**src/rtl/vdp_io_port.sv**
```systemverilog
// vdp_io_port: Z80 data/control port decode, VRAM address/code latch, read-ahead buffer and VRAM handshake.
// Build option VDP_IO_STATUS_EN adds the status flags, status reads and the frame interrupt.
module vdp_io_port #(
  parameter int VRAM_AW = 14,
  parameter int CRAM_AW = 5
) (
  input  logic               clk,
  input  logic               reset,
  input  logic [7:0]         addr,
  input  logic [7:0]         data_in,
  output logic [7:0]         data_out,
  output logic               data_oe,
  input  logic               IORQ_L,
  input  logic               RD_L,
  input  logic               WR_L,
  output logic               WAIT_L,
  output logic               vram_req,
  output logic               vram_we,
  output logic [VRAM_AW-1:0] vram_addr,
  output logic [7:0]         vram_wdata,
  input  logic               vram_ack,
  input  logic [7:0]         vram_rdata,
  output logic               reg_we,
  output logic [3:0]         reg_idx,
  output logic [7:0]         reg_data,
  output logic               cram_we,
  output logic [CRAM_AW-1:0] cram_addr,
  output logic [7:0]         cram_wdata,
  input  logic               frame_set,
  input  logic               ovf_set,
  input  logic               col_set,
  output logic               irq_L
);

  typedef enum logic [1:0] {
    IDLE    = 2'd0,
    VREQ_WR = 2'd1,
    VREQ_RD = 2'd2
  } state_t;

  state_t state, next_state;

  logic               iorq_q, rd_q, wr_q;
  logic [2:0]         addr_q;
  logic [7:0]         data_q;
  logic               sel_now, sel_q, serviced, service;
  logic               is_ctrl, is_rd;
  logic [VRAM_AW-1:0] addr_reg, addr_inc, addr_hi_load;
  logic [1:0]         code;
  logic [7:0]         buffer;
  logic               pending;
  logic [7:0]         status_byte;
  logic               unused_addr_bits;

  assign unused_addr_bits = ^addr[5:1];

  // Only the port-select bits and the data/control bit of the address matter.
  assign sel_now = !IORQ_L && (addr[7:6] == 2'b10) && (!RD_L || !WR_L);
  assign sel_q   = !iorq_q && (addr_q[2:1] == 2'b10) && (!rd_q || !wr_q);
  assign service = (state == IDLE) && sel_q && !serviced;
  assign is_ctrl = addr_q[0];
  assign is_rd   = !rd_q;

  assign addr_inc     = addr_reg + VRAM_AW'(1);
  assign addr_hi_load = VRAM_AW'({data_q[5:0], addr_reg[7:0]});

  // Hold the Z80 off until its access has been serviced and any VRAM cycle it started is done.
  assign WAIT_L  = !(sel_now && ((state != IDLE) || !serviced));
  assign data_oe = sel_now && !RD_L;

  assign vram_req   = (state != IDLE);
  assign vram_we    = (state == VREQ_WR);
  assign vram_addr  = addr_reg;
  assign vram_wdata = buffer;

  always_ff @(posedge clk) begin
    if (reset) state <= IDLE;
    else       state <= next_state;
  end

  always_comb begin
    next_state = state;
    case (state)
      IDLE: begin
        if (service) begin
          if (is_ctrl && !is_rd && pending && (data_q[7:6] == 2'b00)) next_state = VREQ_RD;
          else if (!is_ctrl && is_rd)                                next_state = VREQ_RD;
          else if (!is_ctrl && !is_rd && (code != 2'b11))            next_state = VREQ_WR;
        end
      end
      VREQ_WR, VREQ_RD: begin
        if (vram_ack) next_state = IDLE;
      end
      default: next_state = IDLE;
    endcase
  end

  always_ff @(posedge clk) begin
    if (reset) begin
      iorq_q     <= 1'b1;
      rd_q       <= 1'b1;
      wr_q       <= 1'b1;
      addr_q     <= '0;
      data_q     <= '0;
      serviced   <= 1'b0;
      data_out   <= '0;
      addr_reg   <= '0;
      code       <= '0;
      buffer     <= '0;
      pending    <= 1'b0;
      reg_we     <= 1'b0;
      reg_idx    <= '0;
      reg_data   <= '0;
      cram_we    <= 1'b0;
      cram_addr  <= '0;
      cram_wdata <= '0;
    end else begin
      iorq_q  <= IORQ_L;
      rd_q    <= RD_L;
      wr_q    <= WR_L;
      addr_q  <= {addr[7:6], addr[0]};
      data_q  <= data_in;
      reg_we  <= 1'b0;
      cram_we <= 1'b0;

      if (iorq_q)       serviced <= 1'b0;
      else if (service) serviced <= 1'b1;

      if (service) begin
        if (is_ctrl) begin
          if (is_rd) begin
            data_out <= status_byte;
            pending  <= 1'b0;
          end else if (!pending) begin
            addr_reg[7:0] <= data_q;
            pending       <= 1'b1;
          end else begin
            code     <= data_q[7:6];
            addr_reg <= addr_hi_load;
            pending  <= 1'b0;
            if (data_q[7:6] == 2'b10) begin
              reg_we   <= 1'b1;
              reg_idx  <= data_q[3:0];
              reg_data <= addr_reg[7:0];
            end
          end
        end else if (is_rd) begin
          data_out <= buffer;
          pending  <= 1'b0;
        end else begin
          pending <= 1'b0;
          buffer  <= data_q;
          // CRAM writes bypass the arbiter, so the address advances right away.
          if (code == 2'b11) begin
            cram_we    <= 1'b1;
            cram_addr  <= addr_reg[CRAM_AW-1:0];
            cram_wdata <= data_q;
            addr_reg   <= addr_inc;
          end
        end
      end else if ((state != IDLE) && vram_ack) begin
        addr_reg <= addr_inc;
        if (state == VREQ_RD) buffer <= vram_rdata;
      end
    end
  end

`ifdef VDP_IO_STATUS_EN
  logic frame, ovf, col, status_rd;

  assign status_rd = service && is_ctrl && is_rd;

  // A set pulse coinciding with the clearing read wins, so no event is lost.
  always_ff @(posedge clk) begin
    if (reset) begin
      frame <= 1'b0;
      ovf   <= 1'b0;
      col   <= 1'b0;
    end else begin
      frame <= frame_set | (frame & !status_rd);
      ovf   <= ovf_set   | (ovf   & !status_rd);
      col   <= col_set   | (col   & !status_rd);
    end
  end

  assign status_byte = {frame, ovf, col, 5'b00000};
  assign irq_L       = ~frame;
`else
  logic unused_status_inputs;

  assign unused_status_inputs = frame_set ^ ovf_set ^ col_set;
  assign status_byte          = 8'h00;
  assign irq_L                = 1'b1;
`endif

endmodule

```
**config.mk**
```make
export PLATFORM = asap7
export DESIGN_NAME = vdp_io_port
export DESIGN_NICKNAME = d
export VERILOG_FILES = /design/src/rtl/vdp_io_port.sv
export SDC_FILE = /design/constraint.sdc
export NUM_CORES = 1
export LEC_CHECK = 0
export BUFFER_PORTS_ARGS = -buffer_cell BUFx4_ASAP7_75t_R
export CAP_MARGIN = 10
export CORE_UTILIZATION = 35
export CORNER = BC
export CTS_BUF_LIST = BUFx4_ASAP7_75t_R BUFx8_ASAP7_75t_R
export DETAILED_ROUTE_END_ITERATION = 10
export SKIP_LAST_GASP = 1
export SLEW_MARGIN = 20
export SYNTH_ARGS = -nofsm -noshare
export SYNTH_HDL_FRONTEND = slang
export SYNTH_SLANG_ARGS = --single-unit
```
**constraint.sdc**
```tcl
# times in ps, capacitances in fF
create_clock -name clk -period 370 [get_ports clk]
set_input_delay 74 -clock clk [delete_from_list [all_inputs] [get_ports clk]]
set_output_delay 74 -clock clk [all_outputs]
set_load 3 [all_outputs]
```
==> results of run 1 <==
==> through the flow <==
| step | power, W | instance area, sq um | utilization (%) | setup slack (ps) | std cells |
|---|---|---|---|---|---|
| floorplan | 0.0003538 | 53.83 | - | 165.1 | 424 |
| global placement | 0.0003674 | 63.00 | 41.93 | 92.93 | 577 |
| detailed placement | 0.0003676 | 63.00 | 41.93 | 89.58 | 577 |
| CTS | 0.0005653 | 64.65 | 43.03 | 89.52 | 592 |
| global route | 0.0005760 | 64.65 | 43.03 | 78.42 | 592 |
| finish | 0.0005619 | 64.65 | 43.03 | 88.95 | 592 |
==> per-layer routing <==
layer | track usage [%] | vias to the layer above | part of all wire, %
M2 | 16.29 | 2100 | 40
M1 | - | 1581 | -
M7 | 0 | - | 0
M5 | 2.250 | 0 | 3.5
M3 | 13.26 | 241 | 47
M6 | 0 | 0 | 0
M4 | 3.164 | 60 | 9.0
==> kinds of logic (layout without fill, tap and decap cells) <==
family	after synthesis	in the layout	synth area share [%]
simple gates	140	140	24.00
other cells	1	1	0.08126
compound gates	102	102	23.08
flops	77	77	41.71
buf+inv	104	182	11.13
==> worst paths after layout <==
kind                 startpoint       endpoint  slack (ps)  cells after the start
setup / recovery           rd_q    reg_data[3]          89                      7
hold / removal    vram_wdata[4]  vram_wdata[4]          40                      1
setup reg to reg           rd_q    reg_data[3]          89                      7
hold reg to reg   vram_wdata[4]  vram_wdata[4]          40                      1
==> power groups by stage <==
stage	logic, W	clock network (W)	registers [W]
after floorplan	0.0000237	0	0.000330
after global placement	0.0000346	0	0.000333
after detailed placement	0.0000348	0	0.000333
after CTS	0.0000349	0.000209	0.000322
after global routing	0.0000364	0.000218	0.000321
final	0.0000347	0.000206	0.000321
==> placed cells by master (no fill, tap or decap) <==
| cell type | count |
|---|---|
| NOR2x1 | 17 |
| BUFx8 | 2 |
| OA211x2 | 37 |
| BUFx4 | 97 |
| OA22x2 | 1 |
| AOI221x1 | 3 |
| OR2x2 | 8 |
| AND4x1 | 11 |
| AND5x1 | 1 |
| INVx2 | 1 |
| TIEHIx1 | 1 |
| AO32x1 | 16 |
| AO21x1 | 16 |
| AOI21x1 | 3 |
| OR5x1 | 2 |
| NAND2x1 | 42 |
| AND2x2 | 31 |
| DFFHQNx1 | 77 |
| OA31x2 | 1 |
| AO221x1 | 6 |
| AND5x2 | 1 |
| OR3x1 | 16 |
| INVx1 | 75 |
| OR4x1 | 7 |
| BUFx3 | 6 |
| NAND2x2 | 2 |
| OA21x2 | 3 |
| AOI211x1 | 8 |
| OAI21x1 | 8 |
| AND3x1 | 2 |
| INVx3 | 1 |
==> final cells by class <==
class | instances | area [sq um]
clock buffer | 14 | 1.575
clock inverter | 1 | 0.07290
fill | 783 | 85.60
inverter | 76 | 3.339
multi-input combinational | 242 | 25.34
sequential | 77 | 22.45
tap | 90 | 2.624
tie | 1 | 0.04374
timing repair buffer | 91 | 9.200
==> sequential cells by signal, summed over array words and instances (netlist names), 3 cells and up <==
register,count
addr_q,3
cram_addr,5
cram_wdata,8
data_out,8
data_q,8
reg_data,8
reg_idx,4
vram_addr,14
vram_wdata,8
==> worst max-delay path, cell delays in order (launching register included) <==
cell      delay (ps)
DFFHQNx1          37
BUFx3             24
NOR2x1            10
OR5x1             33
BUFx3             27
OR4x1             85
NAND2x1           24
OA211x2           23
==> flow_summary_export.csv, run 1 <==
group,metric,value,unit
cells_and_area,final_nets,531,
power_and_ir_drop,p_sw,0.0001272,W
synthesis,synth_largest_area_cell,"DFFHQNx1",
synthesis,yosysWarningCount,1,
global_route,overflow,0,
placement,gp_congestion,0.5592,
floorplanning,start_util,35.83,%
power_and_ir_drop,p_per_area,8692,nW/um^2
clocking,clk_pin_slew,18,ps
synthesis,syn_nets,457,
worst_setup_path,worst-endpoint-arrival,320,ps
timing,max_clock_freq,3.558,GHz
clocking,clk-insertion-delay-late,47,ps
clocking,cts_resized,0,
timing,finalSetupViolations,0,
clocking,clockBufferDepth,2,
synthesis,synth_cell_types,32,
route,m4WireLength,107,um
global_route,first_global_vias,3670,
worst_setup_path,worstSetupPathType,"flop to flop",
timing,rsz0062_at_grt,"false",
route,drt-initial-drc-count,120,
clocking,cts_tree,"done",
route,viasPerCell,6.726,
clocking,hold_buffers,0,
synthesis,ys_ff_latch,77,
flow_run,max_cap_violations,0,
cells_and_area,drive_gt1_share,38.05,%
synthesis,synth_most_common_cell,"DFFHQNx1",
placement,port_buffers,85,
clocking,cts_buffers,9,
route,m3_length,558,um
route,vias,3982,
synthesis,syn_inst,424,
synthesis,ys_async_sr_fraction,0,%
power_and_ir_drop,p_int,0.0004347,W
timing,holdWs,40.32,ps
worst_setup_path,start_kind,"flop",
worst_setup_path,end_kind,"flop",
floorplanning,die_h,14.40,um
route,drc_errors,0,
synthesis,synth_top_cells_by_count,"DFFHQNx1 (77), INVx1 (75), NAND2x1 (42), OA211x2 (37), AND2x2 (31)",
floorplanning,ios,95,
clocking,cts_max_level,3,
timing,report.final.slew_viol_count,0,
global_route,grt_use_total,7.136,%
synthesis,netlist_area,53.83,sq um
timing,fin_crit_sh,75.96,%
worst_hold_path,holdCritPathClass,"flop to flop",
timing,final.setup.tns,0,ps
clocking,cts_root_buffer,"BUFx4",
clocking,clock_sinks,77,
cells_and_area,syn_to_final_growth,20.10,%
synthesis,yosys.area.top_type_share,41.71,%
global_route,grt_max_degree,34,
worst_setup_path,crit_required,409,ps
floorplanning,dieWidth,14.40,um
power_and_ir_drop,p_comb_share,6.2,%
floorplanning,dieArea,207.4,sq um
synthesis,ys_top_cells_by_area,"DFFHQNx1 (42%), OA211x2 (8.0%), NAND2x1 (6.8%), INVx1 (6.1%), AND2x2 (5.0%)",
timing,final_hold_viol_count,0,
outcome,status,"finished, final reports clean",
power_and_ir_drop,power_frac_seq,57.2,%
timing,skew,3.035,ps
power_and_ir_drop,swShare,22.63,%
placement,dp.final_hpwl,850.3,um
timing,maxSlewHeadroom,49.42,%
cells_and_area,diodes,0,
global_route,grt_pass1_wl,1883,um
floorplanning,coreArea,150.2,sq um
route,wl_m2,479,um
timing,finalCriticalPeriod,281.0,ps
floorplanning,rows,45,
route,wl_per_cell,2.005,um
route,ant_nets,0,
route,wirelength,1187,um
route,dr.pass1.iters,4,
synthesis,avgSynthCellArea,0.1270,sq um
worst_setup_path,critPathMaxFanout,25,
synthesis,synth-main-ff-cell,"DFFHQNx1",
clocking,cts_setup_buffers,0,
power_and_ir_drop,leakagePower,42.80,nW
power_and_ir_drop,clkPwrFrac,36.6,%
power_and_ir_drop,vdd_drop_max,1.984,mV
timing,tightest_slew,161.8,ps
synthesis,seq_area_frac_synth,41.71,%
(Power assumes the default switching activity.)
==> run 2, diff against run 1 <==
- clock period: 370 -> 250 ps (I/O delays scaled with it)
==> run 2 against run 1 <==
Hold slack worse by 22 ps. Total power up 42%. Via count decreased by 1.4%. Critical path depth decreased by 4. Critical path type is now flop to output port. Critical endpoint is now WAIT_L. Largest power group unchanged.
==> flow_summary_export.csv, run 2 (synthesized netlist as in run 1, its figures left out) <==
group,metric,value,unit
worst_setup_path,crit_required,200,ps
cells_and_area,syn_to_final_growth,20.88,%
cells_and_area,final_nets,538,
clocking,cts_max_level,3,
clocking,clk-insertion-delay-late,47,ps
clocking,clk_pin_slew,17,ps
route,viasPerCell,6.576,
clocking,clock_sinks,77,
worst_setup_path,r2r_start,"state[1]",
global_route,grt_use_total,7.138,%
floorplanning,start_util,35.83,%
clocking,hold_buffers,0,
floorplanning,rows,45,
worst_setup_path,worstSetupPathType,"flop to output port",
worst_setup_path,critPathMaxFanout,6,
timing,skew,2.723,ps
timing,final_hold_viol_count,0,
cells_and_area,drive_gt1_share,38.66,%
global_route,first_global_vias,3775,
worst_setup_path,worst-endpoint-arrival,177,ps
global_route,grt_pass1_wl,1884,um
power_and_ir_drop,p_per_area,12290,nW/um^2
route,drc_errors,0,
floorplanning,ios,95,
placement,dp_slack,25.22,ps
clocking,cts_tree,"done",
outcome,status,"finished, final reports clean",
cells_and_area,fillers,799,
cells_and_area,largest_register_ffs,14,
clocking,cts_root_buffer,"BUFx4",
clocking,clockBufferDepth,2,
power_and_ir_drop,total_power,0.0007996,W
cells_and_area,final_cell_mix,"BUFx4 (95), DFFHQNx1 (77), INVx1 (75)",
floorplanning,coreArea,150.2,sq um
global_route,grt_max_degree,44,
route,wl_per_cell,1.993,um
power_and_ir_drop,leakagePower,43.72,nW
floorplanning,die_h,14.40,um
timing,max_clock_freq,4.411,GHz
placement,dp.final_hpwl,878.2,um
timing,layout_setup_ws,23.30,ps
timing,finalSetupViolations,0,
power_and_ir_drop,vdd_drop_max,2.935,mV
timing,maxSlewHeadroom,77.04,%
global_route,overflow,0,
route,drt-initial-drc-count,48,
timing,fin_crit_sh,90.68,%
placement,port_buffers,85,
cells_and_area,diodes,0,
worst_hold_path,holdCritPathClass,"input pin to flop",
worst_setup_path,reg2reg_slack,28,ps
worst_setup_path,end_kind,"output port",
timing,final.setup.tns,0,ps
route,vias,3926,
route,wirelength,1190,um
worst_setup_path,crit_start,"state[1]",
clocking,cts_resized,0,
timing,rsz0062_at_grt,"false",
cells_and_area,final_common_cell,"BUFx4",
timing,finalCriticalPeriod,226.7,ps
flow_run,max_cap_violations,0,
route,ant_nets,0,
timing,tightest_slew,73.47,ps
worst_setup_path,start_kind,"flop",
floorplanning,dieArea,207.4,sq um
timing,report.final.slew_viol_count,0,
placement,gp_congestion,0.5450,
clocking,cts_buffers,9,
route,dr.pass1.iters,4,
worst_hold_path,hold_path_startpoint,"data_in[4]",
floorplanning,dieWidth,14.40,um
clocking,cts_setup_buffers,0,
run 2: cell types whose count changed in the layout (fill, tap and decap cells not counted), sizes merged:
cell / change
INV: +1
BUF: +4
run 2: cell type report:
type | instances | area [sq um] | share of cell area (%)
Clock buffer | 11 | 1.196 | 1.837
Tap cell | 90 | 2.624 | 4.033
Sequential cell | 77 | 22.45 | 34.51
Inverter | 76 | 3.339 | 5.131
Multi-Input combinational cell | 242 | 25.34 | 38.94
Tie cell | 1 | 0.04374 | 0.06722
Timing Repair Buffer | 98 | 9.929 | 15.26
Clock inverter | 2 | 0.1458 | 0.2241
run 2: worst paths after layout:
path,cells after the start,endpoint
setup / recovery,3,WAIT_L
hold / removal,2,data_q[4]
setup reg to reg,5,vram_addr[7]
hold reg to reg,1,vram_wdata[5]
run 2: metal layers:
metal  GRT usage, %  up-vias  routed length [um]
M7                0        -                   0
M6                0        0                   0
M5            2.981        0                  47
M4            2.482       61                  92
M3            13.53      221                 571
M2            15.94     2051                 479
M1                -     1593                   -
run 2: power by group:
group / internal, W / total [W] / switching [W]
Clock: 0.000117 / 0.000272 / 0.000155
Sequential: 0.000467 / 0.000474 / 0.00000731
Combinational: 0.0000258 / 0.0000537 / 0.0000279
run 2: worst max-delay path, stage by stage (launching register included):
cell,delay (ps)
DFFHQNx1,53
AO32x1,30
OR4x1,26
BUFx4,21
run 2: per-stage QoR:
step	instance area, sq um	hold WS [ps]	cells	utilization (%)
after floorplan	53.83	39.04	424	-
after global placement	63.73	40.39	584	42.42
after detailed placement	63.73	40.24	584	42.42
after CTS	65.07	17.00	597	43.31
after global routing	65.07	15.05	597	43.31
final	65.07	18.37	597	43.31
==> run 3, diff against run 2 <==
- CELL_PAD_IN_SITES_DETAIL_PLACEMENT: default -> 0
- CELL_PAD_IN_SITES_GLOBAL_PLACEMENT: default -> 1
- CORE_ASPECT_RATIO: default -> 0.75
- PLACE_DENSITY_LB_ADDON: default -> 0.1
==> run 3 against run 2 <==
Design area down 0.20%. Critical path depth unchanged. Final cell count down 1.7%. Hold slack better by 0.051 ps. Total power up 4.0%. Core utilization about the same. Non-clock buffer count unchanged. Critical path type unchanged. Maximum frequency down 0.49%. Clock power up 12%. Combinational power about the same. Sequential power about the same. Die area up 0.25%.
==> flow_summary_export.csv, run 3 (synthesized netlist as in run 1, its figures left out) <==
group,metric,value,unit
placement,dp_slack,26.20,ps
route,m4WireLength,112,um
global_route,first_global_vias,3716,
route,wl_per_cell,2.129,um
placement,gp_congestion,0.5443,
clocking,cts_tree,"done",
route,wirelength,1250,um
timing,finalSetupViolations,0,
worst_hold_path,holdCritPathClass,"input pin to flop",
clocking,cts_setup_buffers,0,
cells_and_area,syn_to_final_growth,20.64,%
floorplanning,rows,39,
worst_setup_path,end_kind,"output port",
clocking,cts_max_level,3,
timing,skew,2.731,ps
timing,maxSlewHeadroom,76.01,%
clocking,cts_buffers,9,
timing,final_hold_viol_count,0,
worst_setup_path,cpPeakStageDelay,54,ps
timing,final.setup.tns,0,ps
global_route,grt_max_degree,43,
clocking,cts_root_buffer,"BUFx4",
route,ant_nets,0,
cells_and_area,fillers,821,
floorplanning,dieWidth,16.32,um
timing,finalCriticalPeriod,227.8,ps
clocking,clock_sinks,77,
route,drt-initial-drc-count,133,
route,vias,3994,
route,dr.pass1.iters,3,
global_route,overflow,0,
worst_setup_path,critical_path.top_delay_family,"flip-flops",
flow_run,max_cap_violations,0,
cells_and_area,drive_gt1_share,38.90,%
cells_and_area,final_nets,538,
route,m3_length,535,um
cells_and_area,final_cell_mix,"BUFx4 (95), DFFHQNx1 (77), INVx1 (75)",
power_and_ir_drop,p_per_area,12810,nW/um^2
worst_setup_path,start_kind,"flop",
timing,holdWs,18.42,ps
floorplanning,dieArea,207.9,sq um
worst_setup_path,worstPathCellList,"AO32x1, OR4x1, BUFx4",
clocking,hold_buffers,0,
timing,max_clock_freq,4.389,GHz
global_route,grt_use_total,7.448,%
clocking,clockBufferDepth,2,
route,viasPerCell,6.804,
floorplanning,start_util,35.86,%
power_and_ir_drop,vdd_drop_max,3.972,mV
route,wl_m2,566,um
worst_setup_path,crit_required,200,ps
clocking,cts_resized,0,
cells_and_area,final_common_cell,"BUFx4",
clocking,clk-insertion-delay-late,47,ps
floorplanning,die_h,12.74,um
worst_setup_path,worstSetupPathType,"flop to output port",
placement,port_buffers,85,
worst_setup_path,crit_buf_inv,1,
route,drc_errors,0,
timing,rsz0062_at_grt,"false",
worst_setup_path,worst-endpoint-arrival,178,ps
placement,numPlacedInstances,572,
timing,layout_setup_ws,22.17,ps
timing,report.final.slew_viol_count,0,
timing,tightest_slew,76.77,ps
cells_and_area,diodes,0,
global_route,grt_pass1_wl,1934,um
power_and_ir_drop,leakagePower,43.71,nW
cells_and_area,largest_register_ffs,14,
floorplanning,ios,95,
timing,fin_crit_sh,91.13,%
outcome,status,"finished, final reports clean",
placement,dpl_cell_area,63.32,sq um
clocking,clk_pin_slew,18,ps
floorplanning,coreArea,150.1,sq um
placement,dp.final_hpwl,902.1,um
worst_setup_path,slowest_stage,"DFFHQNx1",
worst_setup_path,critPathMaxFanout,6,
cells_and_area,finalNonFillerCells,587,
cells_and_area,design_area,64.94,sq um
[run 3: cell count changes in the layout (fill, tap and decap cells not counted)]
| cell | change |
|---|---|
| INVx4 | -1 |
| INVx3 | +2 |
| BUFx3 | +1 |
| INVx5 | +1 |
| BUFx8 | +1 |
| INVx2 | -1 |
| BUFx6f | -1 |
[run 3: per-stage QoR]
step                utilization (%)  total power (W)
global route                  43.26        0.0008553
floorplan                         -        0.0005237
finish                        43.26        0.0008318
CTS                           43.26        0.0008398
global placement              42.18        0.0005457
detailed placement            42.18        0.0005456
[run 3: worst paths after layout]
path | from | end | slack [ps] | depth (start not counted)
setup / recovery | state[1] | WAIT_L | 22 | 3
hold / removal | data_in[5] | data_q[5] | 18 | 2
setup reg to reg | rd_q | vram_addr[2] | 26 | 6
hold reg to reg | vram_wdata[2] | vram_wdata[2] | 40 | 1
[run 3: layout make-up]
class | instances | area [sq um] | area share [%]
multi-input cells | 242 | 25.34 | 39.02
inverters | 76 | 3.339 | 5.141
flip-flops and latches | 77 | 22.45 | 34.58
well taps | 78 | 2.274 | 3.502
tie cells | 1 | 0.04374 | 0.06736
clock inverters | 3 | 0.2479 | 0.3817
repair buffers | 98 | 9.871 | 15.20
clock buffers | 12 | 1.371 | 2.110
[run 3: metal layers]
layer  global-route usage [%]  vias up  share of wire (%)
M1                          -     1595                  -
M2                      18.23     2150                 45
M3                      12.92      195                 43
M4                      3.688       54                9.0
M5                      1.974        0                2.9
M6                          0        0                  0
M7                          0        -                  0
[run 3: power breakdown]
| part | switching [W] | internal (W) |
|---|---|---|
| Combinational | 0.0000276 | 0.0000258 |
| Sequential | 0.00000819 | 0.000466 |
| Clock | 0.000165 | 0.000138 |
